--- config.mk ---
export PLATFORM = asap7
export DESIGN_NAME = multicycle_control
export DESIGN_NICKNAME = d
export VERILOG_FILES = /design/src/rtl/multicycle_control.sv
export SDC_FILE = /design/constraint.sdc
export NUM_CORES = 1
export LEC_CHECK = 0
export BUFFER_PORTS_ARGS = -buffer_cell BUFx2_ASAP7_75t_R
export CAP_MARGIN = 20
export CORE_MARGIN = 1
export CORE_UTILIZATION = 48
export CORNER = WC
export DETAILED_ROUTE_END_ITERATION = 8
export PLACE_DENSITY = 0.88
export SYNTH_ARGS = -nofsm -noshare
export SYNTH_HDL_FRONTEND = slang
export SYNTH_SLANG_ARGS = --single-unit
--- constraint.sdc ---
# times in ps, capacitances in fF
create_clock -name clock -period 402 [get_ports clock]
set_clock_uncertainty 15 [all_clocks]
set_input_delay 20.1 -clock clock [delete_from_list [all_inputs] [get_ports clock]]
set_output_delay 20.1 -clock clock [all_outputs]
set_load 1 [all_outputs]
--- src/rtl/multicycle_control.sv ---
// Multicycle MIPS-style main control: Moore FSM decoding datapath controls from the registered state.
// Latency: outputs follow the state register; illegal_op is a registered pulse one cycle after DECODE.
// Backpressure: none; the FSM advances every clock and opcode is only sampled in DECODE and MEMADR.
module multicycle_control #(
    parameter int COUNT_WIDTH = 16
) (
    input  logic                   clock,
    input  logic                   reset,
    input  logic [5:0]             opcode,
    output logic                   pc_write,
    output logic                   pc_write_cond,
    output logic                   i_or_d,
    output logic                   mem_read,
    output logic                   mem_write,
    output logic                   mem_to_reg,
    output logic                   ir_write,
    output logic                   alu_src_a,
    output logic                   reg_write,
    output logic                   reg_dst,
    output logic [1:0]             pc_source,
    output logic [1:0]             alu_op,
    output logic [1:0]             alu_src_b,
    output logic [3:0]             state,
    output logic                   illegal_op,
    output logic [COUNT_WIDTH-1:0] retired_count
);

    typedef enum logic [3:0] {
        S_FETCH    = 4'd0,
        S_DECODE   = 4'd1,
        S_MEMADR   = 4'd2,
        S_MEMREAD  = 4'd3,
        S_MEMWB    = 4'd4,
        S_MEMWRITE = 4'd5,
        S_EXECUTE  = 4'd6,
        S_RTYPE_WB = 4'd7,
        S_BRANCH   = 4'd8,
        S_JUMP     = 4'd9,
        S_ADDI_EX  = 4'd10,
        S_ADDI_WB  = 4'd11
    } state_t;

    localparam logic [5:0] OP_RTYPE = 6'b000000;
    localparam logic [5:0] OP_J     = 6'b000010;
    localparam logic [5:0] OP_BEQ   = 6'b000100;
    localparam logic [5:0] OP_ADDI  = 6'b001000;
    localparam logic [5:0] OP_LW    = 6'b100011;
    localparam logic [5:0] OP_SW    = 6'b101011;

    state_t                 state_q, state_d;
    logic                   illegal_q, illegal_d;
    logic [COUNT_WIDTH-1:0] count_q, count_d;
    logic                   retire;

    // State, illegal pulse and retire counter registers; reset abandons any instruction in flight.
    always_ff @(posedge clock or posedge reset) begin
        if (reset) begin
            state_q   <= S_FETCH;
            illegal_q <= 1'b0;
            count_q   <= '0;
        end else begin
            state_q   <= state_d;
            illegal_q <= illegal_d;
            count_q   <= count_d;
        end
    end

    // Next-state selection; only DECODE and MEMADR look at the opcode.
    always_comb begin
        state_d   = S_FETCH;
        illegal_d = 1'b0;
        case (state_q)
            S_FETCH:   state_d = S_DECODE;
            S_DECODE: begin
                case (opcode)
                    OP_LW, OP_SW: state_d = S_MEMADR;
                    OP_RTYPE:     state_d = S_EXECUTE;
                    OP_BEQ:       state_d = S_BRANCH;
                    OP_J:         state_d = S_JUMP;
                    OP_ADDI:      state_d = S_ADDI_EX;
                    default: begin
                        state_d   = S_FETCH;
                        illegal_d = 1'b1;
                    end
                endcase
            end
            S_MEMADR:  state_d = (opcode == OP_LW) ? S_MEMREAD : S_MEMWRITE;
            S_MEMREAD: state_d = S_MEMWB;
            S_EXECUTE: state_d = S_RTYPE_WB;
            S_ADDI_EX: state_d = S_ADDI_WB;
            default:   state_d = S_FETCH;
        endcase
    end

    // An instruction retires on the edge leaving its terminal state; the counter wraps freely.
    always_comb begin
        retire = 1'b0;
        case (state_q)
            S_MEMWB, S_MEMWRITE, S_RTYPE_WB,
            S_BRANCH, S_JUMP, S_ADDI_WB: retire = 1'b1;
            default:                     retire = 1'b0;
        endcase
        count_d = retire ? count_q + COUNT_WIDTH'(1) : count_q;
    end

    // Moore output decode; reset gates everything so no write strobe escapes while held.
    always_comb begin
        pc_write      = 1'b0;
        pc_write_cond = 1'b0;
        i_or_d        = 1'b0;
        mem_read      = 1'b0;
        mem_write     = 1'b0;
        mem_to_reg    = 1'b0;
        ir_write      = 1'b0;
        alu_src_a     = 1'b0;
        reg_write     = 1'b0;
        reg_dst       = 1'b0;
        pc_source     = 2'b00;
        alu_op        = 2'b00;
        alu_src_b     = 2'b00;
        if (!reset) begin
            case (state_q)
                S_FETCH: begin
                    mem_read  = 1'b1;
                    ir_write  = 1'b1;
                    alu_src_b = 2'b01;
                    pc_write  = 1'b1;
                end
                S_DECODE:  alu_src_b = 2'b11;
                S_MEMADR, S_ADDI_EX: begin
                    alu_src_a = 1'b1;
                    alu_src_b = 2'b10;
                end
                S_MEMREAD: begin
                    mem_read = 1'b1;
                    i_or_d   = 1'b1;
                end
                S_MEMWB: begin
                    reg_write  = 1'b1;
                    mem_to_reg = 1'b1;
                end
                S_MEMWRITE: begin
                    mem_write = 1'b1;
                    i_or_d    = 1'b1;
                end
                S_EXECUTE: begin
                    alu_src_a = 1'b1;
                    alu_op    = 2'b10;
                end
                S_RTYPE_WB: begin
                    reg_dst   = 1'b1;
                    reg_write = 1'b1;
                end
                S_BRANCH: begin
                    alu_src_a     = 1'b1;
                    alu_op        = 2'b01;
                    pc_write_cond = 1'b1;
                    pc_source     = 2'b01;
                end
                S_JUMP: begin
                    pc_write  = 1'b1;
                    pc_source = 2'b10;
                end
                S_ADDI_WB: reg_write = 1'b1;
                default: ;
            endcase
        end
    end

    assign state         = state_q;
    assign illegal_op    = illegal_q;
    assign retired_count = count_q;

endmodule

Word level (Yosys, flattened, before mapping)
Index checks and enable logic that the tools add are counted.
- equality and inequality tests: 16
- multiplexer cells: 32
- reductions and logical operators: 11
- $add $sub $neg: 1
- operator list (operator ; count):
    4-bit case mux with 6 select lines ; 1
    1-bit two-way mux ; 23
    4-bit case mux with 5 select lines ; 1
    16-bit by 1-bit adder with 16-bit output (second input constant) ; 1
    4-bit by 3-bit == test with 1-bit output (second input constant) ; 4
    4-bit == test (second input constant) ; 4
    6-bit == test (second input constant) ; 2
    6-bit OR reduction ; 2
    2-bit OR reduction ; 5
    4-bit by 2-bit == test with 1-bit output (second input constant) ; 2
    2-bit case mux with 2 select lines ; 2
    6-bit by 2-bit == test with 1-bit output (second input constant) ; 1
    6-bit by 3-bit == test with 1-bit output (second input constant) ; 1
    6-bit by 4-bit == test with 1-bit output (second input constant) ; 1
    6-bit logical NOT ; 1
    2-bit two-way mux ; 3
    2-bit case mux with 3 select lines ; 1
    4-bit by 1-bit == test with 1-bit output (second input constant) ; 1
    4-bit logical NOT ; 1
    4-bit OR reduction ; 1
    3-bit two-way mux ; 1
    3-bit OR reduction ; 1
- flip-flop bits (word level): 21
- output and inout bits: 37
- bits of input ports: 8

Logic depth before layout (Yosys ltp)
Gate-level depths: netlist of the first run.
- word-level depth: 4
- gate-level depth with buffers: 6
- mapped depth without buffers: 4

Worst setup path after synthesis of the first run
OpenSTA, ideal clock, no wires.
- kind: register to register
- start point: register count_q[5] (netlist: retired_count[5])
- end point: register count_q[12] (netlist: retired_count[12])
- cell stages (with the launch flop): 5
- buffers on the path: 0
- path slack: -6.4 ps
- arrival: 356.0 ps
- required time: 349.6 ps
- path through: DFFASRHQNx1 > OR4x1 > OR5x1 > OR5x1 > XNOR2x1
- cells in the longest elaborated chain, start to end: 1
- ends and longest elaborated chain (element ; line ; RTL):
    start: declaration ; 52 ; logic [COUNT_WIDTH-1:0] count_q, count_d;
    start signal: assignment ; 64 ; count_q <= count_d;
    16-bit by 1-bit adder with 16-bit output ; 103 ; count_d = retire ? count_q + COUNT_WIDTH'(1) : count_q;
No other way between the ends.
A chain may end at the register's enable or synchronous reset.

Worst setup path in the final report of the first run
- start point: register state_q[1] (netlist: state[1])
- end point: output port mem_read
- cells in the longest elaborated chain, start to end: 4
- elaborated cells on any way between the ends: 5
- those cells by class: eq/ne (1); mux (2); reduce/logical (2)
- ends and longest elaborated chain (element ; line ; RTL):
    start: declaration ; 50 ; state_t state_q, state_d;
    start signal: assignment ; 62 ; state_q <= state_d;
    4-bit by 2-bit == test with 1-bit output / 4-bit logical NOT (equally long branches) ; 122 ; case (state_q)
    2-bit OR reduction (no line) * ; -- ;
    1-bit two-way mux * ; 122 ;
    1-bit two-way mux * ; 121 ; if (!reset) begin
    end: declaration ; 13 ; output logic mem_read,
Every way passes the cells marked *; elsewhere a longest branch is shown, timed or not.

==> impl_results.md, run 1 <==
* Fin. max-slew vios at 0
* Final setup vio count at 8
* Area delta synth->final at 39.1%
* Placer Congestion at about 0.53
* Gr busiest metal: M3
* Min Tclk post-route at 427 ps
* Worst min-delay path class: input port to flop
* Post-layout util at 68.1%
* I/O pins at 45
* Achievable clock frequency at 2340 MHz
* Slew @ Worst Pin at 143 ps
* Final #Nets at ~250
* CORE AREA at 42.3 um^2
* Fraction of layout cells with a size suffix above 1 at 49.6%
* DRT iter0 DRCs at 43
* CTS H-tree lvls at 1
* Slew margin rel. at ~55%
* Synth top cells by count: 26 x INVx1, 21 x DFFASRHQNx1, 13 x XNOR2x2
* Peak supply drop at about 0.0015 V
* Clock latency on the worst-skew pair at 71 ps
* Top-count cell post-synth: INVx1
* Compound-Gate Fraction of Synth Area at 11.0%
* Die X at 8.57 um
* Hold Crit Depth at 4
* Die ar. at 73.5 um^2
* # rows at 24
* Total track usage at 7.01%
* Pwr Density at 4980 nW/um^2
* Area after DPL at between 20 and 30 um^2
* Seq/Total Area, Yosys at a little under two fifths
* Via count at 1716
* Final total power at 0.144 mW
* Yosys top cell area share at 38.4%
* Initial Util at 49.0%
* Chip height at 8.57 um
* Register cell area after layout at 7.96 um^2
* Post-route cell area at approximately 29 um^2
* Pre-CTS setup slack at 3.75 ps
* Run status: finished with violations
* Post-Syn Area per Cell at 0.136 um^2
* Area of the multi-input gates at about 11 um^2
* Layout Cells excl Fill at 288
* Crit path max fanout at 9
* Setup crit end kind: primary output
* Final hold viol count at 0
* M3 Use GR at 15.1%
* DRC at 0
* Post-Syn Instances at between 150 and 200
* Setup TNS at -81.5 ps
* Worst EP arrival at 391 ps
* Clock Sinks at 21
* Synth async-reset ratio at 100%
* Yosys reg bits at 21
* DRT Pass-1 Iters at 3
* Gr ovfl total at 0
* Top_reg_cell synth: DFFASRHQNx1
* Final worst setup slack at -24.5 ps
* Adder-Cell Fraction of Synth Area at 0.632%
* Max-Cap Viols at 0
* Placed Cells at 263
* Post-Syn Area at 20.7 um^2
* DP HPWL at between 300 and 400 um
* Required time worst endpoint at 367 ps
* Root Driver: BUFx2
* Post-synthesis xor/xnor area fraction at about an eighth
* Failing checks: negative setup slack
* Ys Warns at 1
* RSZ-0062 raised after global routing: yes
* TritonCTS clock tree: built
* Clock buffer depth at 2
* Crit share post-route at 106%
* Simple-gate share of the synthesized area at 26.7%
* GR Util M4 at under 10%
* Largest net degree at the start of global routing at 23
* WL/cell at ~1.5 um
* P_leak at 367 nW
* First-pass GRT wire length at 691 um
* R2R cell count at 5
* Main combinational cell family by area after synthesis: simple AND/OR/NAND/NOR gates
* Clk slew on worst S/H paths at about 60 ps
* Synth top area cells: DFFASRHQNx1 38%, XNOR2x2 10%, INVx1 5.5%
* Via density at 5.96
* Area leader, netlist: DFFASRHQNx1
* Via count of the first global-routing pass at 1577
* Worst hold margin at 1.64 ps
* DRT antenna net count at 0
* Final wirelength at approximately 450 um
* Fillers at 202
* GRT M2 Usage at roughly 14%
* # port buffers at 44
* Synth unique cells at 30
* Worst setup SP type: flop
* Crit path kind: flop to primary output
* CTS Buf Count at 3
* Antenna diode count at 0
[per-layer routing]
layer  routed length (um)  vias to the layer above
M1                      -                      661
M2                    142                      881
M3                    238                      141
M4                     43                       33
M5                     20                        0
M6                      0                        0
M7                      0                        -
[repair_timing]
action / 4_1_cts / 5_1_grt
pin swaps: 5 / 9
setup endpoints to repair: 17 / 18
gates resized for setup: 19 / 7
gates cloned: 0 / 1
setup buffers: 8 / 6
hold buffers: 6 / 0
hold endpoints to repair: 3 / 0
[critical path, stage by stage, from the launching register on]
cell and delay (ps):
DFFASRHQNx1 107, INVx2 39, AND2x2 49, OR5x1 75, INVx1 20, BUFx3 28
[worst paths after layout]
kind	start	to	slack, ps
worst min-delay path	opcode[2]	illegal_op	2
worst max-delay path	state[1]	mem_read	-25
min in group asynchronous	reset	state[2]	24
max in group asynchronous	reset	retired_count[14]	294
worst min register to register	retired_count[15]	retired_count[15]	83
worst max register to register	state[2]	retired_count[15]	-5
[report_power, final]
group / internal (mW) / switching [mW]
registers: 0.0418 / 0.00728
clock network: 0.00712 / 0.0158
logic: 0.0381 / 0.0332
total: 0.0870 / 0.0563
[cell usage in the layout, fill, tap and decap left out, types with 6 or more instances in the layout]
| master | n |
|---|---|
| BUFx2 | 65 |
| INVx1 | 23 |
| DFFASRHQNx1 | 21 |
| TIEHIx1 | 21 |
| XNOR2x2 | 13 |
| BUFx3 | 9 |
| OR3x1 | 8 |
| OR4x1 | 7 |
| OR5x1 | 7 |
| AND2x2 | 7 |
| AND3x1 | 6 |
[cell families after synthesis]
| kind of cell | count (synthesis) |
|---|---|
| adder cells (fa/ha/maj) | 1 |
| XOR/XNOR | 17 |
| AO/OA/AOI/OAI | 18 |
| buffers and inverters | 38 |
| flip-flops | 21 |
| AND/OR/NAND/NOR | 56 |
| other | 1 |
[state kept, by name (all words and copies together) (netlist names)]
signal	count
retired_count	16
illegal_op	1
state	4
[cell type report]
type                            instances  share of cell area [%]
Clock buffer                            3                   0.758
Timing Repair Buffer                   75                    20.3
Clock inverter                          1                   0.303
Tie cell                               21                    3.18
Tap cell                               48                    4.85
Sequential cell                        21                    27.6
Inverter                               27                    4.45
Multi-Input combinational cell         92                    38.6
(Power assumes the default switching activity.)
==> run 2: changes to the inputs <==
--- a/config.mk
+++ b/config.mk
@@ -11,7 +11,7 @@
 export CORE_UTILIZATION = 48
 export CORNER = WC
 export DETAILED_ROUTE_END_ITERATION = 8
-export PLACE_DENSITY = 0.88
+export PLACE_DENSITY_LB_ADDON = 0.05
 export SYNTH_ARGS = -nofsm -noshare
 export SYNTH_HDL_FRONTEND = slang
 export SYNTH_SLANG_ARGS = --single-unit
==> run 2 against run 1 <==
- the flow still finishes with violations (negative setup slack)
- core utilization grew 2.0 points
- combinational power up 7.4%
- total power up 2.0%
- count of clock-buffer cells in the layout up 1
- fmax up 5.4%
- worst setup slack improved by 22 ps
- largest cell class unchanged
- critical endpoint is now pc_write
- clock power decreased by 5%
- largest power group unchanged
- sequential share of layout area is 0.80 points lower
- cell area increased by 3.0%
==> impl_results.md, run 2 (synthesized netlist as in run 1, its figures left out) <==
* Antenna diode count at 0 (unchanged)
* Clock Sinks at 21 (unchanged)
* Worst Hold Launch: opcode[1]
* Most common cell after layout, fill and taps aside: BUFx2
* Die ar. at 73.5 um^2 (unchanged)
* Pre-CTS setup slack at 3.33 ps (-0.428 ps)
* Required time worst endpoint at 367 ps (about the same)
* Achievable clock frequency at 2470 MHz (+5.4%)
* Slew margin rel. at 56.1% (+0.86 points)
* Via count of the first global-routing pass at 1641 (+4.1%)
* DP HPWL at 320 um (+3.5%)
* CTS Buf Count at 3 (unchanged)
* Crit path kind: flop to primary output
* Critical path cell sequence: BUFx3, INVx3, AND2x4, AND4x1, OR2x2, BUFx3
* WL/cell at 1.47 um (-4.7%)
* Die X at 8.57 um (unchanged)
* P_leak at 398 nW (+8.4%)
* Post-layout util at 70.2% (+2.0 points)
* Final total power at 0.147 mW (+2.0%)
* DRT Pass-1 Iters at 2 (-1)
* Final wirelength at 439 um (-1.3%)
* Post-route cell area at 29.7 um^2 (+3.0%)
* Total track usage at 7.29% (+0.28 points)
* Max FFs per register at 16 (unchanged)
* Max incr delay on CP at 110 ps (+3 ps)
* Layout Cells excl Fill at 298 (+3.5%)
* Hold worst-path end: state[0]
* Area delta synth->final at 43.2%
* Failing checks: negative setup slack
* Largest net degree at the start of global routing at 22 (-4.3%)
* Hold Crit Depth at 3 (-1)
* Worst hold margin at 4.88 ps (+3.24 ps)
* Final #Nets at 259 (+4.0%)
* Chip height at 8.57 um (unchanged)
* Worst setup SP type: flop
* Min Tclk post-route at 405 ps (-21.8 ps)
* # port buffers at 44 (unchanged)
* Peak supply drop at 0.00146 V (+0.45%)
* Gr ovfl total at 0 (unchanged)
* CORE AREA at 42.3 um^2 (unchanged)
* Max-Cap Viols at 0 (unchanged)
* Fin. max-slew vios at 0 (unchanged)
* Root Driver: BUFx2
* # rows at 24 (unchanged)
* Via density at 5.85 (-1.8%)
* Worst EP arrival at 370 ps (-22 ps)
* DRT antenna net count at 0 (unchanged)
* Worst path most repeated cell: BUFx3
* TritonCTS clock tree: built
* WL M4 at 39 um (-9.3%)
* R2R cell count at 5 (unchanged)
* WL M2 at 163 um (+15%)
* Initial Util at 49.0% (unchanged)
* Slew @ Worst Pin at 141 ps (-2.76 ps)
* Placer Congestion at 0.499 (-5.5%)
* Clock buffer depth at 2 (unchanged)
* Setup TNS at -7.57 ps (+73.9 ps)
* CTS H-tree lvls at 1 (unchanged)
* DRT iter0 DRCs at 30 (-30%)
* Final setup vio count at 4 (-4)
* Placed Cells at 265 (+0.76%)
* I/O pins at 45 (unchanged)
* Capturing point of the worst reg2reg path: retired_count[13]
* Via count at 1744 (+1.6%)
* Reg2Reg Launch Point: state[2]
* Leading cell types in the layout, fill and taps excluded: 64 x BUFx2, 23 x INVx1, 21 x DFFASRHQNx1, 21 x TIEHIx1, 17 x BUFx3
* Worst min-delay path class: input port to flop
* First-pass GRT wire length at 716 um (+3.6%)
* Pwr Density at 4930 nW/um^2 (-0.93%)
* RSZ-0062 raised after global routing: yes
* Crit path max-delay cell type: DFFASRHQNx1
* Run status: finished with violations
* M3 WL at 219 um (-8.0%)
* Clock latency on the worst-skew pair at 69 ps (-2 ps)
* Area after DPL at 26.3 um^2 (+0.56%)
* Worst R2R Setup Slack at -0.4 ps (+5 ps)
* Final worst setup slack at -2.71 ps (+21.8 ps)
* Clk slew on worst S/H paths at 51 ps (-9 ps)
* Fraction of layout cells with a size suffix above 1 at 51.2% (+1.6 points)
* DRC at 0 (unchanged)
* Setup crit end kind: primary output
* Crit share post-route at 101% (-5.4 points)
* Crit path max fanout at 4 (-5)
* Final hold viol count at 0 (unchanged)
[run 2: cell types whose count changed in the layout (fill, tap and decap cells not counted), moves of 2 or more]
cell / change
AND3x1: +2
AND3x4: -3
BUFx3: +8
BUFx6f: +4
INVx3: +2
INVx4: -2
[run 2: what timing repair did]
item                                    in CTS  in global routing
setup buffers                               17                  5
endpoints found under the setup margin      17                 16
hold endpoints to repair                     3                  0
resized for setup                           24                 12
gates cloned                                 0                  1
hold buffers                                 6                  0
pin swaps                                    4                  9
[run 2: worst max-delay path by stage]
| stage | startpoint | endpoint | slack [ps] | cells past startpoint |
|---|---|---|---|---|
| after floorplan | retired_count[5] | retired_count[12] | 6 | 4 |
| after global placement | retired_count[6] | retired_count[15] | 9 | 4 |
| after detailed placement | retired_count[4] | retired_count[15] | 3 | 4 |
| after CTS | state[0] | mem_read | -0.3 | 5 |
| after global routing | state[0] | pc_write | -15 | 6 |
| final | state[0] | pc_write | -3 | 6 |
[run 2: worst max-delay path: cells and delay by family (launching register included)]
| family | cells | cell delay [ps] |
|---|---|---|
| buffers and inverters | 3 | 78 |
| flip-flops | 1 | 110 |
| AND/OR/NAND/NOR | 3 | 112 |
[run 2: layer usage]
layer / up-vias / part of all wire, % / track usage, %
M2: 936 / 37 / 15.5
M5: 0 / 3.4 / 2.01
M4: 28 / 8.9 / 2.96
M1: 681 / - / -
M6: 0 / 0 / 0
M3: 99 / 50 / 14.9
M7: - / 0 / 0
[run 2: power by group]
group,switching (mW),leakage [nW],internal [mW],total [mW]
Sequential,0.00605,40.7,0.0418,0.0479
Clock,0.0138,3.77,0.00790,0.0217
Combinational,0.0352,354,0.0414,0.0769
[run 2: area by class of cell]
cell class	count	area, um^2
Clock buffer	4	0.292
Fill cell	243	12.6
Inverter	27	1.28
Multi-Input combinational cell	92	10.9
Sequential cell	21	7.96
Tap cell	48	1.40
Tie cell	21	0.919
Timing Repair Buffer	85	7.00
==> run 3: changes to the inputs <==
--- a/config.mk
+++ b/config.mk
@@ -12,6 +12,7 @@
 export CORNER = WC
 export DETAILED_ROUTE_END_ITERATION = 8
 export PLACE_DENSITY_LB_ADDON = 0.05
+export RECOVER_POWER = 100
 export SYNTH_ARGS = -nofsm -noshare
 export SYNTH_HDL_FRONTEND = slang
 export SYNTH_SLANG_ARGS = --single-unit
==> run 3 against run 2 <==
- the flow still finishes with violations (negative setup slack)
- wire length unchanged
- count of clock-buffer cells in the layout is the same
- total power barely moved
- via count shrank 0.23%
- cell count unchanged
- die area unchanged
- first-iteration DRC count shrank 6.7%
- hold slack barely moved
- sequential share of layout area hardly changed
- critical path depth did not move
- sequential power is essentially flat
- non-clock buffer count did not move
- critical path type unchanged
- critical endpoint unchanged
==> impl_results.md, run 3 (synthesized netlist as in run 1, its figures left out) <==
* Crit path kind: flop to primary output
* Failing checks: negative setup slack
* Post-route cell area at 29.7 um^2 (-0.15%)
* Clock latency on the worst-skew pair at 69 ps (about the same)
* Final worst setup slack at -3.18 ps (-0.465 ps)
* Pre-CTS setup slack at 3.33 ps (unchanged)
* P_leak at 396 nW (-0.65%)
* CTS Buf Count at 3 (unchanged)
* DP HPWL at 320 um (unchanged)
* Run status: finished with violations
* Max-Cap Viols at 0 (unchanged)
* DRT antenna net count at 0 (unchanged)
* TritonCTS clock tree: built
* Required time worst endpoint at 367 ps (about the same)
* Fraction of layout cells with a size suffix above 1 at 50.8% (-0.40 points)
* Gr ovfl total at 0 (unchanged)
* Chip height at 8.57 um (unchanged)
* First-pass GRT wire length at 716 um (unchanged)
* Clk slew on worst S/H paths at 51 ps (about the same)
* Clock Sinks at 21 (unchanged)
* Fin. max-slew vios at 0 (unchanged)
* RSZ-0062 raised after global routing: yes
* Pwr Density at 4940 nW/um^2 (about the same)
* Total track usage at 7.29% (unchanged)
* Root Driver: BUFx2
* Final #Nets at 259 (unchanged)
* Via density at 5.84 (-0.23%)
* Antenna diode count at 0 (unchanged)
* Final total power at 0.146 mW (about the same)
* DRT Pass-1 Iters at 2 (unchanged)
* Final setup vio count at 4 (unchanged)
* Worst setup SP type: flop
* Slew margin rel. at 56.1% (about the same)
* Post-layout util at 70.1% (-0.10 points)
* Area after DPL at 26.3 um^2 (unchanged)
* Worst min-delay path class: input port to flop
* Leading cell types in the layout, fill and taps excluded: 66 x BUFx2, 23 x INVx1, 21 x DFFASRHQNx1, 21 x TIEHIx1, 15 x BUFx3
* # rows at 24 (unchanged)
* Crit share post-route at 101% (+0.12 points)
* I/O pins at 45 (unchanged)
* Max FFs per register at 16 (unchanged)
* DRC at 0 (unchanged)
* Via count of the first global-routing pass at 1641 (unchanged)
* Most common cell after layout, fill and taps aside: BUFx2
* CORE AREA at 42.3 um^2 (unchanged)
* Initial Util at 49.0% (unchanged)
* Placer Congestion at 0.499 (unchanged)
* Largest net degree at the start of global routing at 22 (unchanged)
* Area delta synth->final at 43.0%
* CTS H-tree lvls at 1 (unchanged)
* Crit path max fanout at 4 (unchanged)
* Peak supply drop at 0.00146 V (about the same)
* Setup crit end kind: primary output
* Via count at 1740 (-0.23%)
* Final wirelength at 439 um (unchanged)
* Final hold viol count at 0 (unchanged)
* WL/cell at 1.47 um (unchanged)
* DRT iter0 DRCs at 28 (-6.7%)
* Die X at 8.57 um (unchanged)
* # port buffers at 44 (unchanged)
* Worst EP arrival at 370 ps (about the same)
* Clock buffer depth at 2 (unchanged)
* Slew @ Worst Pin at 141 ps (+0.0365 ps)
* Min Tclk post-route at 405 ps (+0.465 ps)
* Achievable clock frequency at 2470 MHz (-0.11%)
* Die ar. at 73.5 um^2 (unchanged)
-- run 3: cell count changes in the layout (fill, tap and decap cells not counted) --
| cell | change |
|---|---|
| BUFx2 | +2 |
| BUFx3 | -2 |
| AO21x1 | +1 |
| AO21x2 | -1 |
-- run 3: worst max-delay path: stages (launching register included) --
cell         delay (ps)
DFFASRHQNx1         110
BUFx3                41
INVx3                13
AND2x4               30
AND4x1               49
OR2x2                34
BUFx3                24
-- run 3: worst paths after layout --
| kind | from | end | slack (ps) | depth (start not counted) |
|---|---|---|---|---|
| max reg2reg | state[2] | retired_count[13] | -0.5 | 5 |
| min in group asynchronous | reset | state[2] | 27 | 3 |
| min reg2reg | retired_count[15] | retired_count[15] | 84 | 2 |
| max | state[0] | pc_write | -3 | 6 |
| min | opcode[1] | state[0] | 5 | 3 |
| max in group asynchronous | reset | retired_count[1] | 291 | 3 |
-- run 3: per-stage QoR --
step           instances  hold WS (ps)  TNS [ps]
5_1_grt              298          2.26      -141
2_1_floorplan        172          24.2         0
6_report             298          4.88     -8.40
3_5_place_dp         265          64.3         0
3_3_place_gp         265          66.6         0
4_1_cts              292          3.28    -0.298
-- run 3: layout make-up --
class                           count  area [um^2]
Fill cell                         244         12.7
Tie cell                           21        0.919
Clock buffer                        4        0.292
Multi-Input combinational cell     92         10.8
Tap cell                           48         1.40
Inverter                           27         1.28
Sequential cell                    21         7.96
Timing Repair Buffer               85         6.97
-- run 3: routing by layer --
metal / up-vias / GRT usage, % / routed length [um]
M1: 681 / - / -
M2: 923 / 15.5 / 162
M3: 108 / 14.9 / 220
M4: 28 / 2.96 / 41
M5: 0 / 2.01 / 15
M6: 0 / 0 / 0
M7: - / 0 / 0
-- run 3: where the power goes --
part / switching, mW / total (mW) / internal [mW] / leakage [nW]
sequential: 0.00606 / 0.0479 / 0.0418 / 40.7
combinational: 0.0352 / 0.0768 / 0.0413 / 351
clock: 0.0138 / 0.0217 / 0.00790 / 3.77
-- run 3: timing repair --
| action | in CTS | in global routing |
|---|---|---|
| setup endpoints to repair | 17 | 16 |
| setup buffers | 17 | 5 |
| cloned | 0 | 1 |
| gates resized for setup | 24 | 12 |
| hold buffers | 6 | 0 |
| hold endpoints to repair | 3 | 0 |
| pin swaps | 4 | 9 |
